### config.mk
export PLATFORM = asap7
export DESIGN_NAME = fir_datapath
export DESIGN_NICKNAME = d
export VERILOG_FILES = /design/src/rtl/fir_datapath_pkg.sv /design/src/rtl/fir_mac.sv /design/src/rtl/fir_datapath.sv
export SDC_FILE = /design/constraint.sdc
export NUM_CORES = 1
export LEC_CHECK = 0
export BUFFER_PORTS_ARGS = -buffer_cell BUFx3_ASAP7_75t_R
export CAP_MARGIN = 5
export CELL_PAD_IN_SITES_DETAIL_PLACEMENT = 0
export CELL_PAD_IN_SITES_GLOBAL_PLACEMENT = 2
export CORE_MARGIN = 1.5
export CORE_UTILIZATION = 37
export CORNER = BC
export CTS_BUF_LIST = BUFx4_ASAP7_75t_R BUFx8_ASAP7_75t_R BUFx16f_ASAP7_75t_R
export DETAILED_ROUTE_END_ITERATION = 12
export PLACE_DENSITY_LB_ADDON = 0.1
export SLEW_MARGIN = 20
export SYNTH_ARGS = -nofsm -noshare
export SYNTH_HDL_FRONTEND = slang
export SYNTH_SLANG_ARGS = --single-unit
export TNS_END_PERCENT = 50
### constraint.sdc
# times in ps, capacitances in fF
create_clock -name clk -period 450 [get_ports clk]
set_clock_uncertainty 15 [all_clocks]
set_input_delay 0 -clock clk [delete_from_list [all_inputs] [get_ports clk]]
set_output_delay 0 -clock clk [all_outputs]
set_load 0.5 [all_outputs]
### src/rtl/fir_datapath_pkg.sv
// Shared definitions for the 4-tap FIR datapath: tap/coefficient select
// encodings and the default coefficient set.
package fir_datapath_pkg;

    typedef enum logic [1:0] {
        TAP0 = 2'b00,
        TAP1 = 2'b01,
        TAP2 = 2'b10,
        TAP3 = 2'b11
    } tap_sel_e;

    localparam int NUM_TAPS  = 4;
    localparam int DEF_COEF0 = 1;
    localparam int DEF_COEF1 = 2;
    localparam int DEF_COEF2 = 3;
    localparam int DEF_COEF3 = 4;

endpackage

### src/rtl/fir_mac.sv
// Multiply-accumulate unit for the FIR datapath: signed tap*coef product,
// sign-extended into a wrapping accumulator with clear / clear-and-load.
module fir_mac
    import fir_datapath_pkg::*;
#(
    parameter int DATA_W = 8,
    parameter int COEF_W = 8,
    parameter int ACC_W  = DATA_W + COEF_W + 2
) (
    input  logic                     clk,
    input  logic                     reset,
    input  logic                     sum_clr,
    input  logic                     sum_ld,
    input  logic signed [DATA_W-1:0] tap,
    input  logic signed [COEF_W-1:0] coef,
    output logic signed [ACC_W-1:0]  acc
);

    localparam int PROD_W = DATA_W + COEF_W;

    logic signed [PROD_W-1:0] prod;
    logic signed [ACC_W-1:0]  prod_ext;
    logic signed [ACC_W-1:0]  acc_reg;
    logic signed [ACC_W-1:0]  acc_next;

    assign prod     = tap * coef;
    assign prod_ext = ACC_W'(prod);

    // Next accumulator value: clear-and-load beats plain clear beats accumulate.
    always_comb begin
        acc_next = acc_reg;
        if (sum_clr && sum_ld) begin
            acc_next = prod_ext;
        end else if (sum_clr) begin
            acc_next = '0;
        end else if (sum_ld) begin
            acc_next = acc_reg + prod_ext;
        end
    end

    // Accumulator register; reset discards any partial sum.
    always_ff @(posedge clk) begin
        if (reset) begin
            acc_reg <= '0;
        end else begin
            acc_reg <= acc_next;
        end
    end

    assign acc = acc_reg;

endmodule

### src/rtl/fir_datapath.sv
// 4-tap FIR datapath: delay line, coefficient select, MAC and output stage.
// Build option: define FIR_SAT_EN to clamp out-of-range results instead of
// wrapping them to DATA_W bits.
module fir_datapath
    import fir_datapath_pkg::*;
#(
    parameter int                 DATA_W = 8,
    parameter int                 COEF_W = 8,
    parameter logic signed [COEF_W-1:0] COEF0 = COEF_W'(DEF_COEF0),
    parameter logic signed [COEF_W-1:0] COEF1 = COEF_W'(DEF_COEF1),
    parameter logic signed [COEF_W-1:0] COEF2 = COEF_W'(DEF_COEF2),
    parameter logic signed [COEF_W-1:0] COEF3 = COEF_W'(DEF_COEF3),
    parameter int                 ACC_W  = DATA_W + COEF_W + 2
) (
    input  logic                     clk,
    input  logic                     reset,
    input  logic                     x_ld,
    input  logic                     sum_clr,
    input  logic                     sum_ld,
    input  logic [1:0]               mult_sel,
    input  logic                     y_ld,
    input  logic signed [DATA_W-1:0] x_in,
    output logic signed [DATA_W-1:0] y_out,
    output logic                     y_valid,
    output logic                     primed,
    output logic                     ovf
);

    localparam logic [2:0] FILL_MAX = 3'(NUM_TAPS);
    localparam logic signed [DATA_W-1:0] Y_MAX = {1'b0, {(DATA_W-1){1'b1}}};
    localparam logic signed [DATA_W-1:0] Y_MIN = {1'b1, {(DATA_W-1){1'b0}}};

    logic signed [DATA_W-1:0] tap_reg [NUM_TAPS];
    logic [2:0]               fill_reg;
    logic signed [DATA_W-1:0] y_out_reg;
    logic                     y_valid_reg;
    logic                     ovf_reg;

    logic signed [DATA_W-1:0] tap_sel;
    logic signed [COEF_W-1:0] coef_sel;
    logic signed [ACC_W-1:0]  acc;
    logic                     in_range;
    logic signed [DATA_W-1:0] y_next;

    // Delay line: tap0 takes the new sample, older samples move one place down.
    always_ff @(posedge clk) begin
        if (reset) begin
            for (int i = 0; i < NUM_TAPS; i++) begin
                tap_reg[i] <= '0;
            end
        end else if (x_ld) begin
            tap_reg[0] <= x_in;
            for (int i = 1; i < NUM_TAPS; i++) begin
                tap_reg[i] <= tap_reg[i-1];
            end
        end
    end

    // Fill counter saturates once the delay line holds four real samples.
    always_ff @(posedge clk) begin
        if (reset) begin
            fill_reg <= '0;
        end else if (x_ld && (fill_reg != FILL_MAX)) begin
            fill_reg <= fill_reg + 3'd1;
        end
    end

    // Tap and coefficient select; taps are registers so the MAC always sees
    // pre-shift values even when x_ld fires in the same cycle.
    always_comb begin
        tap_sel  = tap_reg[0];
        coef_sel = COEF0;
        case (tap_sel_e'(mult_sel))
            TAP0:    begin tap_sel = tap_reg[0]; coef_sel = COEF0; end
            TAP1:    begin tap_sel = tap_reg[1]; coef_sel = COEF1; end
            TAP2:    begin tap_sel = tap_reg[2]; coef_sel = COEF2; end
            TAP3:    begin tap_sel = tap_reg[3]; coef_sel = COEF3; end
            default: begin tap_sel = tap_reg[0]; coef_sel = COEF0; end
        endcase
    end

    fir_mac #(
        .DATA_W (DATA_W),
        .COEF_W (COEF_W),
        .ACC_W  (ACC_W)
    ) u_mac (
        .clk     (clk),
        .reset   (reset),
        .sum_clr (sum_clr),
        .sum_ld  (sum_ld),
        .tap     (tap_sel),
        .coef    (coef_sel),
        .acc     (acc)
    );

    // Accumulator fits DATA_W iff all bits from the DATA_W sign bit upward agree.
    assign in_range = (&acc[ACC_W-1:DATA_W-1]) | ~(|acc[ACC_W-1:DATA_W-1]);

    // Output value for a capture: clamp or wrap depending on build.
    always_comb begin
        y_next = acc[DATA_W-1:0];
`ifdef FIR_SAT_EN
        if (!in_range) begin
            y_next = acc[ACC_W-1] ? Y_MIN : Y_MAX;
        end
`endif
    end

    // Output stage: capture pre-update acc, pulse valid next cycle, sticky ovf.
    always_ff @(posedge clk) begin
        if (reset) begin
            y_out_reg   <= '0;
            y_valid_reg <= 1'b0;
            ovf_reg     <= 1'b0;
        end else begin
            y_valid_reg <= y_ld;
            if (y_ld) begin
                y_out_reg <= y_next;
                if (!in_range) begin
                    ovf_reg <= 1'b1;
                end
            end
        end
    end

    assign y_out   = y_out_reg;
    assign y_valid = y_valid_reg;
    assign primed  = (fill_reg == FILL_MAX);
    assign ovf     = ovf_reg;

endmodule

==> impl_metrics.py, run 1 <==
metrics = {
    "status": {
        "status": "complete, no violations",
    },
    "power_and_ir_drop": {
        "ir_drop_mv": 2.19,
        "seqPwrFrac": 0.414,
        "p_leak_nw": 51.5,
        "p_sw_frac": 0.310,
        "p_clk_frac": 0.277,
        "p_int_mw": 0.412,
        "p_per_area_mw_per_mm2": 7630,
        "p_comb_frac": 0.309,
        "power.switching_mw": 0.185,
    },
    "layout": {
        "stdcell_area_sq_um": 78.3,
        "drive_above_1_share": 0.450,
        "postLayoutCoreUtil": 0.437,
        "antenna_cells": 0,
        "fill_cells": 994,
        "stdcell_count": 744,
        "syn_to_final_growth_pct": 14.5,
        "num-nets-final": 660,
        "largest_reg_flops": 32,
    },
    "floorplanning": {
        "die_area_sq_um": 275,
        "num_rows": 49,
        "start_util": 0.381,
        "core_sq_um": 179,
        "die_y_um": 16.6,
        "io_pins": 27,
        "die_x_um": 16.6,
    },
    "global_route": {
        "grt_first_pass_wirelength_um": 2330,
        "grt_pass1_vias": 4807,
        "gr-usage-all-layers": 0.0638,
        "grt_max_degree": 35,
        "overflow": 0,
    },
    "yosys": {
        "synth_fa_ha_area_frac": 0.0117,
        "ys_warn_count": 1,
        "syn_inst": 565,
        "synthXorXnorAreaFrac": 0.0445,
        "ys_seq_area_frac": 0.269,
        "synth_fp_nets": 583,
        "synth_compound_area_frac": 0.313,
        "syn_area_sq_um": 68.4,
        "synth-seq-cells": 63,
        "synth_comb_area_leader": "compound AO/OA/AOI/OAI gates",
        "synth.distinct_cells": 47,
        "avgSynthCellArea_sq_um": 0.121,
        "synthSimpleGateAreaFrac": 0.269,
    },
    "cts": {
        "h-tree-depth": 3,
        "cts_tree": "built",
        "clk_latency_ps": 47,
        "cts_buffer_depth": 2,
        "cts_root_buf": "BUFx4",
        "numCtsBuffers": 9,
        "cts_sinks": 63,
        "clk_pin_slew_worst_paths_ps": 17,
    },
    "detailed_routing": {
        "drt_wl_total_um": 1440,
        "drcViolationCount": 0,
        "drt_iter0_drc": 111,
        "wl_per_cell_um": 1.93,
        "vias": 5257,
        "drt-pass1-iter-count": 4,
        "drt-vias-per-instance": 7.07,
        "ant_nets": 0,
    },
    "placement": {
        "dp_cells": 671,
        "gp_congestion": 0.526,
        "dpl_cell_area_sq_um": 72.2,
        "port_buffers": 26,
        "dp_hpwl_um": 973,
    },
    "setup_path": {
        "worstPathRequired_ps": 474,
        "rr_startpoint": "tap_reg[2][0]",
        "worstSetupEndpointType": "register",
        "r2r-end": "u_mac.acc[12]",
        "arrival_ps": 464,
        "critPathLaunchType": "register",
        "r2r_setup_slack_ps": 10,
        "crit_type": "reg -> reg",
        "path_max_fanout": 6,
        "r2r_cells": 19,
    },
    "timing": {
        "finalHoldViolations": 0,
        "finalCritPeriodShare": 0.979,
        "fin_tns_setup_ps": 0,
        "slew_headroom": 0.532,
        "maxClockFrequency_mhz": 2270,
        "final-setup-viol-count": 0,
        "tightest_slew_ps": 150,
        "slew_viol_final": 0,
        "period_minus_slack_ps": 440,
    },
    "worst_hold_path": {
        "hp-class": "in -> reg",
        "holdPathEnd": "u_mac.acc[16]",
        "min_path_cells": 5,
        "min_from": "sum_clr",
    },
    "flow_run": {
        "drv_cap": 0,
    },
}
-- area by class of cell --
class	instances	area [sq um]	share of cell area
multi-input cells	397	43.7	0.558
inverters	62	2.80	0.0357
well taps	98	2.86	0.0365
repair buffers	109	8.91	0.114
clock inverters	3	0.175	0.00223
clock buffers	12	1.52	0.0194
flip-flops and latches	63	18.4	0.235
-- worst max path at each step --
stage,start,endpoint,depth (start not counted),slack (ps)
after floorplan,tap_reg[2][2],u_mac.acc[15],15,-0.5
after global placement,tap_reg[2][0],u_mac.acc[16],17,0.4
after detailed placement,tap_reg[2][0],u_mac.acc[16],17,-4
after CTS,tap_reg[2][0],u_mac.acc[16],17,0.05
after global routing,tap_reg[2][0],u_mac.acc[12],19,-2
final,tap_reg[2][0],u_mac.acc[12],19,10
-- power groups by stage --
| stage | logic [mW] | clock network (mW) | registers (mW) |
|---|---|---|---|
| after floorplan | 0.157 | 0 | 0.248 |
| final | 0.185 | 0.165 | 0.247 |
| after global routing | 0.194 | 0.175 | 0.249 |
| after detailed placement | 0.172 | 0 | 0.254 |
| after global placement | 0.172 | 0 | 0.254 |
| after CTS | 0.183 | 0.169 | 0.247 |
-- metrics by stage --
stage | setup WS, ps | power [mW] | hold WS, ps
2_1_floorplan | -0.506 | 0.405 | -3.92
3_3_place_gp | 0.406 | 0.426 | 4.85
3_5_place_dp | -3.99 | 0.427 | 5.03
4_1_cts | 0.0525 | 0.599 | 1.57
5_1_grt | -1.99 | 0.618 | 1.43
6_report | 9.52 | 0.597 | 2.40
-- cells in the mapped netlist (all sizes together) --
| library cell | n | area share |
|---|---|---|
| AND2 | 25 | 0.033 |
| AND3 | 21 | 0.029 |
| AND4 | 10 | 0.015 |
| AND5 | 1 | 0.0017 |
| AO21 | 33 | 0.042 |
| AO211 | 5 | 0.017 |
| AO22 | 3 | 0.0060 |
| AO221 | 4 | 0.0085 |
| AO222 | 1 | 0.0026 |
| AO31 | 4 | 0.014 |
| AO32 | 6 | 0.010 |
| AO33 | 2 | 0.0043 |
| AOI21 | 8 | 0.014 |
| AOI211 | 4 | 0.010 |
| BUF | 43 | 0.053 |
| DFFHQN | 63 | 0.27 |
| FA | 2 | 0.0060 |
| INV | 62 | 0.041 |
| MAJ | 3 | 0.0058 |
| NAND2 | 69 | 0.089 |
| NOR2 | 21 | 0.028 |
| NOR3 | 4 | 0.011 |
| OA21 | 23 | 0.034 |
| OA211 | 58 | 0.099 |
| OA22 | 3 | 0.0064 |
| OA222 | 1 | 0.0026 |
| OA31 | 3 | 0.0096 |
| OAI21 | 12 | 0.020 |
| OAI22 | 6 | 0.013 |
| OR2 | 11 | 0.014 |
| OR3 | 21 | 0.027 |
| OR4 | 12 | 0.018 |
| OR5 | 2 | 0.0034 |
| XNOR2 | 14 | 0.033 |
| XOR2 | 5 | 0.012 |
-- per-layer routing --
metal  up-vias  GRT usage  routed length [um]
M7           -          0                   0
M6           0          0                   0
M5           2     0.0177                  41
M4          36     0.0185                  82
M3         209      0.124                 679
M2        2873      0.149                 631
M1        2137          -                   -
-- critical path: stages, from the launching register on --
cell	delay [ps]
DFFHQNx1	46
AND2x2	20
AO211x2	21
NOR2x2	10
INVx2	8
FAx1	24
INVx1	19
OA211x2	32
AO221x1	19
AO32x1	24
OA211x2	28
AO221x1	29
AO22x2	24
AO211x2	22
NAND2x2	15
BUFx3	16
AO31x2	16
XOR2x2	19
OA21x2	17
NOR2x1	7
-- layout by cell type, fill, tap and decap left out, types with 2 or more instances in the layout --
| cell | count |
|---|---|
| AO32x1 | 6 |
| NOR2x2 | 2 |
| OA211x2 | 58 |
| AND4x1 | 10 |
| AOI21x1 | 8 |
| OR4x1 | 12 |
| NAND2x1 | 68 |
| AOI211x1 | 4 |
| NOR2x1 | 19 |
| AO31x2 | 4 |
| XOR2x2 | 5 |
| BUFx3 | 56 |
| AO22x1 | 2 |
| BUFx2 | 51 |
| MAJx2 | 3 |
| AND3x1 | 19 |
| OA21x2 | 23 |
| OA31x2 | 3 |
| XNOR2x2 | 14 |
| DFFHQNx1 | 63 |
| AO221x1 | 4 |
| FAx1 | 2 |
| AO33x2 | 2 |
| AND2x2 | 24 |
| INVx1 | 60 |
| OA22x2 | 3 |
| AO211x2 | 5 |
| INVx2 | 4 |
| BUFx6f | 2 |
| NOR3x1 | 3 |
| OR3x1 | 21 |
| OAI22x1 | 6 |
| OR5x1 | 2 |
| BUFx4 | 10 |
| OR2x2 | 11 |
| AO21x1 | 33 |
| OAI21x1 | 12 |
-- cells by family (layout without fill, tap and decap cells) --
family                     Yosys count  after routing
buffers and inverters              105            186
xor gates and xnor gates            19             19
adders and majority gates            5              5
AOI/OAI and AO/OA                  176            176
DFF                                 63             63
and+or+nand+nor                    197            197
-- repair_timing --
action	4_1_cts	5_1_grt
gates resized for setup	0	2
hold endpoints to repair	53	0
setup endpoints to repair	0	6
setup buffers	0	7
hold buffers	51	0
(Power assumes the default switching activity.)
==> inputs of run 2 (changes only) <==
--- a/config.mk
+++ b/config.mk
@@ -14,7 +14,7 @@
 export CORNER = BC
 export CTS_BUF_LIST = BUFx4_ASAP7_75t_R BUFx8_ASAP7_75t_R BUFx16f_ASAP7_75t_R
 export DETAILED_ROUTE_END_ITERATION = 12
-export PLACE_DENSITY_LB_ADDON = 0.1
+export PLACE_DENSITY = 0.83
 export SLEW_MARGIN = 20
 export SYNTH_ARGS = -nofsm -noshare
 export SYNTH_HDL_FRONTEND = slang
==> constraint.sdc (replaced) <==
# times in ps, capacitances in fF
create_clock -name clk -period 390 [get_ports clk]
set_clock_uncertainty 15 [all_clocks]
set_input_delay 0 -clock clk [delete_from_list [all_inputs] [get_ports clk]]
set_output_delay 0 -clock clk [all_outputs]
set_load 0.5 [all_outputs]
==> run 2 against run 1 <==
Against the previous run:
- the flow now finishes with violations (negative setup slack)
- clock-buffer cell count is 1 higher
- maximum frequency is 5.7% higher
- sequential power is 15% higher
- first-iteration DRC count is 60% higher
- register-to-register slack worse by 36 ps
- utilization is 3.2 points higher
- via count is 4.1% higher
- cell area is 7.4% higher
==> impl_metrics.py, run 2 (same netlist as run 1, synthesis figures left out) <==
metrics = {
    "floorplanning": {
        "io_pins": 27,
        "core_sq_um": 179,
        "start_util": 0.381,
        "die_y_um": 16.6,
        "die_x_um": 16.6,
        "die_area_sq_um": 275,
        "num_rows": 49,
    },
    "placement": {
        "dp_cells": 724,
        "port_buffers": 26,
        "gp_congestion": 0.540,
        "dp_hpwl_um": 1040,
    },
    "timing": {
        "final-setup-viol-count": 9,
        "tightest_slew_ps": 98.4,
        "slew_headroom": 0.692,
        "layout_setup_ws_ps": -26.9,
        "maxClockFrequency_mhz": 2400,
        "slew_viol_final": 0,
        "period_minus_slack_ps": 417,
        "finalCritPeriodShare": 1.07,
        "finalHoldViolations": 0,
        "rsz0062_at_grt": "true",
    },
    "layout": {
        "multiInputGateArea_sq_um": 43.7,
        "seqCellArea_sq_um": 18.4,
        "stdcell_count": 804,
        "layout_commonest_cell": "BUFx3",
        "largest_reg_flops": 32,
        "antenna_cells": 0,
        "fill_cells": 903,
        "syn_to_final_growth_pct": 23.0,
        "num-nets-final": 721,
        "postLayoutCoreUtil": 0.469,
        "drive_above_1_share": 0.503,
        "mostFrequentLayoutCells": "112 x BUFx3, 68 x NAND2x1, 61 x DFFHQNx1",
    },
    "cts": {
        "clk_latency_ps": 48,
        "cts_root_buf": "BUFx4",
        "h-tree-depth": 3,
        "cts_tree": "built",
        "cts_buffer_depth": 2,
        "numCtsBuffers": 9,
        "clk_pin_slew_worst_paths_ps": 16,
        "cts_sinks": 63,
    },
    "detailed_routing": {
        "top_layer_used": "M5",
        "wl_m3_um": 757,
        "drt_iter0_drc": 178,
        "drt-vias-per-instance": 6.80,
        "m2_length_um": 602,
        "vias": 5471,
        "drt-pass1-iter-count": 4,
        "drcViolationCount": 0,
        "ant_nets": 0,
        "drt_wl_total_um": 1470,
        "wl_per_cell_um": 1.83,
        "wl_m4_um": 86,
    },
    "setup_path": {
        "r2r_setup_slack_ps": -27,
        "crit_type": "reg -> reg",
        "worstPathRequired_ps": 420,
        "worstSetupEndpointType": "register",
        "path_max_fanout": 6,
        "critPathLaunchType": "register",
        "arrival_ps": 447,
    },
    "global_route": {
        "grt_pass1_vias": 5163,
        "grt_max_degree": 37,
        "grt_first_pass_wirelength_um": 2390,
        "overflow": 0,
        "gr-usage-all-layers": 0.0654,
    },
    "power_and_ir_drop": {
        "p_per_area_mw_per_mm2": 8810,
        "ir_drop_mv": 2.16,
        "p_total_mw": 0.741,
        "p_leak_nw": 58.2,
    },
    "flow_run": {
        "drv_cap": 0,
    },
    "status": {
        "violations": "negative setup slack",
        "status": "finished, violations left",
    },
    "worst_hold_path": {
        "hp-class": "in -> reg",
    },
}
==> run 2: cell count changes in the layout (fill, tap and decap cells not counted), sizes merged <==
cell / change
INV: -2
BUF: +62
==> run 2: critical path, cell delays in order (launching register included) <==
cell	delay, ps
DFFHQNx2	46
AND2x2	18
AO211x2	18
NOR2x1	12
INVx2	8
FAx1	20
INVx1	12
OA211x2	27
AO221x1	19
AO32x1	24
OA211x2	28
AO221x1	28
AO22x2	23
AO211x2	21
NAND2x2	15
BUFx3	16
XNOR2x2	23
OA211x2	22
OA21x2	17
==> run 2: timing repair <==
action / 4_1_cts / 5_1_grt
setup buffers: 9 / 4
endpoints found under the hold margin: 51 / 0
pin swaps: 23 / 14
cloned: 0 / 0
hold buffers: 53 / 0
gates resized for setup: 3 / 3
setup endpoints to repair: 10 / 11
==> run 2: power by group <==
part | switching [mW] | total (mW) | internal [mW]
registers | 0.0201 | 0.285 | 0.265
logic | 0.106 | 0.239 | 0.133
clock network | 0.0933 | 0.218 | 0.124
total | 0.219 | 0.741 | 0.522
==> run 2: path summary, 6_finish.rpt <==
check / endpoint / startpoint / cells after the start
worst max-delay path: u_mac.acc[10] / tap_reg[2][0] / 18
worst min-delay path: ovf / y_ld / 5
worst max register to register: u_mac.acc[10] / tap_reg[2][0] / 18
worst min register to register: ovf / ovf / 2
==> run 2: routing by layer <==
metal / track usage / up-vias
M6: 0 / 0
M1: - / 2258
M2: 0.142 / 2997
M3: 0.138 / 181
M4: 0.0188 / 35
M5: 0.0156 / 0
M7: 0 / -
==> run 2: metrics by stage <==
step / setup slack (ps) / cell area, sq um / TNS, ps / hold WS [ps]
after floorplan: -59.9 / 68.4 / -404 / -3.92
after global placement: -35.3 / 77.0 / -248 / 6.52
after detailed placement: -39.7 / 77.0 / -293 / 6.68
after CTS: -26.4 / 83.7 / -173 / 1.38
after global routing: -38.0 / 84.1 / -297 / 1.33
final: -26.9 / 84.1 / -170 / 1.31
==> run 2: area by class of cell <==
type,instances,share of cell area
clock buffers,13,0.0227
clock inverters,1,0.000693
inverters,62,0.0335
multi-input cells,397,0.519
flip-flops and latches,63,0.219
well taps,98,0.0340
repair buffers,170,0.171
==> inputs of run 3 (changes only) <==
--- a/config.mk
+++ b/config.mk
@@ -10,11 +10,11 @@
 export CELL_PAD_IN_SITES_DETAIL_PLACEMENT = 0
 export CELL_PAD_IN_SITES_GLOBAL_PLACEMENT = 2
 export CORE_MARGIN = 1.5
-export CORE_UTILIZATION = 37
+export CORE_UTILIZATION = 44
 export CORNER = BC
 export CTS_BUF_LIST = BUFx4_ASAP7_75t_R BUFx8_ASAP7_75t_R BUFx16f_ASAP7_75t_R
 export DETAILED_ROUTE_END_ITERATION = 12
-export PLACE_DENSITY = 0.83
+export PLACE_DENSITY = 0.92
 export SLEW_MARGIN = 20
 export SYNTH_ARGS = -nofsm -noshare
 export SYNTH_HDL_FRONTEND = slang
==> constraint.sdc (replaced) <==
# times in ps, capacitances in fF
create_clock -name clk -period 500 [get_ports clk]
set_clock_uncertainty 15 [all_clocks]
set_input_delay 0 -clock clk [delete_from_list [all_inputs] [get_ports clk]]
set_output_delay 0 -clock clk [all_outputs]
set_load 0.5 [all_outputs]
==> run 3 against run 2 <==
Against the previous run:
- the flow now finishes without violations
- hold slack better by 1.1 ps
- utilization up 3.6 points
- sequential power decreased by 22%
- critical path depth down 1
- combinational power is 33% lower
- critical path type unchanged
- first-iteration DRC count decreased by 29%
- total power down 28%
- sequential share of layout area is 2.2 points higher
- clock-buffer cell count is 3 lower
- largest cell class unchanged
- register-to-register slack better by 64 ps
==> impl_metrics.py, run 3 (same netlist as run 1, synthesis figures left out) <==
metrics = {
    "timing": {
        "finalCritPeriodShare": 0.925,
        "tightest_slew_ps": 141,
        "final-setup-viol-count": 0,
        "slew_viol_final": 0,
        "period_minus_slack_ps": 463,
        "rsz0062_at_grt": "false",
        "fin_tns_setup_ps": 0,
        "maxClockFrequency_mhz": 2160,
        "finalHoldViolations": 0,
        "slew_headroom": 0.560,
    },
    "power_and_ir_drop": {
        "p_per_area_mw_per_mm2": 6990,
        "p_total_mw": 0.533,
        "p_leak_nw": 49.0,
        "ir_drop_mv": 1.53,
    },
    "setup_path": {
        "cpMaxStageDelayCell": "DFFHQNx1",
        "r2r_setup_slack_ps": 37,
        "critical_path.cell_chain": "XOR2x2, AO21x1, INVx1, FAx1, INVx1, OA211x2, AO221x1, AO32x1, OA211x2, AO221x1, AO22x2, AO211x2, NAND2x2, OAI21x1, AND3x2, AO221x1, AO33x2",
        "critPathBufInv": 2,
        "worstSetupEndpointType": "register",
        "crit_family": "compound AO/OA/AOI/OAI gates",
        "worstPathRequired_ps": 534,
        "crit_type": "reg -> reg",
        "critPathMaxStageDelay_ps": 54,
        "r2r-end": "u_mac.acc[16]",
        "path_max_fanout": 6,
        "r2r_cells": 17,
        "rr_startpoint": "tap_reg[2][0]",
        "critPathLaunchType": "register",
        "arrival_ps": 497,
        "crit_top_cell": "AO221x1",
    },
    "worst_hold_path": {
        "min_from": "x_in[4]",
        "min_path_cells": 6,
        "holdPathEnd": "tap_reg[0][4]",
        "hp-class": "in -> reg",
    },
    "detailed_routing": {
        "drt_wl_total_um": 1400,
        "vias": 5315,
        "drt-pass1-iter-count": 4,
        "drt_iter0_drc": 127,
        "ant_nets": 0,
        "wl_per_cell_um": 1.95,
        "drcViolationCount": 0,
        "drt-vias-per-instance": 7.39,
    },
    "global_route": {
        "grt_first_pass_wirelength_um": 2260,
        "grt_pass1_vias": 4936,
        "grt_max_degree": 35,
        "overflow": 0,
        "gr-usage-all-layers": 0.0708,
    },
    "status": {
        "status": "complete, no violations",
    },
    "cts": {
        "cts_sinks": 63,
        "numCtsBuffers": 9,
        "cts_tree": "built",
        "h-tree-depth": 3,
        "clk_latency_ps": 50,
        "cts_buffer_depth": 2,
        "cts-hold-fix-buffers": 55,
        "cts_root_buf": "BUFx4",
        "clk_pin_slew_worst_paths_ps": 19,
        "post-cts-setup-buffers": 0,
        "cts_resized": 0,
    },
    "floorplanning": {
        "die_x_um": 15.5,
        "core_sq_um": 151,
        "num_rows": 45,
        "io_pins": 27,
        "start_util": 0.453,
        "die_y_um": 15.5,
        "die_area_sq_um": 239,
    },
    "layout": {
        "num-nets-final": 642,
        "antenna_cells": 0,
        "drive_above_1_share": 0.432,
        "mostFrequentLayoutCells": "68 x NAND2x1, 63 x DFFHQNx1, 61 x INVx1",
        "largest_reg_flops": 32,
        "layout_commonest_cell": "NAND2x1",
        "syn_to_final_growth_pct": 11.5,
    },
    "placement": {
        "gp_congestion": 0.520,
        "dp_hpwl_um": 963,
        "port_buffers": 26,
    },
    "flow_run": {
        "drv_cap": 0,
    },
}
run 3: changes by cell type in the layout (fill, tap and decap cells not counted), moves of 2 or more:
cell      delta
BUFx2        +6
DFFHQNx1     +2
INVx1        +2
BUFx8        -2
BUFx6f       -5
INVx5        +3
DFFHQNx2     -2
BUFx3       -80
run 3: worst max path at each step:
stage | cells past startpoint | end | slack (ps) | startpoint
4_1_cts | 17 | u_mac.acc[16] | 39 | tap_reg[2][0]
3_5_place_dp | 17 | u_mac.acc[16] | 35 | tap_reg[2][0]
5_1_grt | 17 | u_mac.acc[16] | 25 | tap_reg[2][0]
6_report | 17 | u_mac.acc[16] | 37 | tap_reg[2][0]
2_1_floorplan | 15 | u_mac.acc[15] | 47 | tap_reg[2][2]
3_3_place_gp | 17 | u_mac.acc[16] | 41 | tap_reg[2][0]
run 3: area by class of cell:
cell class	count	area, sq um
fillers	796	74.6
multi-input cells	397	43.7
flip-flops and latches	63	18.4
repair buffers	91	7.10
inverters	62	2.78
well taps	90	2.62
clock buffers	10	1.24
clock inverters	6	0.496
run 3: tightest hold or removal path: cells and delay by family:
kind,cells,cell delay [ps]
AO/OA/AOI/OAI,1,21
buffers and inverters,5,60
run 3: metal layers:
layer	vias to the layer above	wire (um)	GRT usage
M4	36	81	0.0174
M6	0	0	0
M1	2103	-	-
M2	2963	555	0.152
M7	-	0	0
M3	213	726	0.148
M5	0	37	0.0237
run 3: power by group:
part | internal [mW] | switching [mW]
combinational | 0.0843 | 0.0762
clock | 0.0678 | 0.0813
sequential | 0.206 | 0.0175
run 3: metrics by stage:
step                      utilization  setup WS [ps]  cells  cell area (sq um)  hold slack [ps]
after floorplan                     -           46.5    565               68.4            -3.92
after global placement          0.465           41.1    644               70.2             5.97
after detailed placement        0.465           35.0    644               70.2             6.01
after CTS                       0.503           39.4    715               76.0            0.750
after global routing            0.505           24.9    719               76.3            0.184
final                           0.505           37.3    719               76.3             2.44
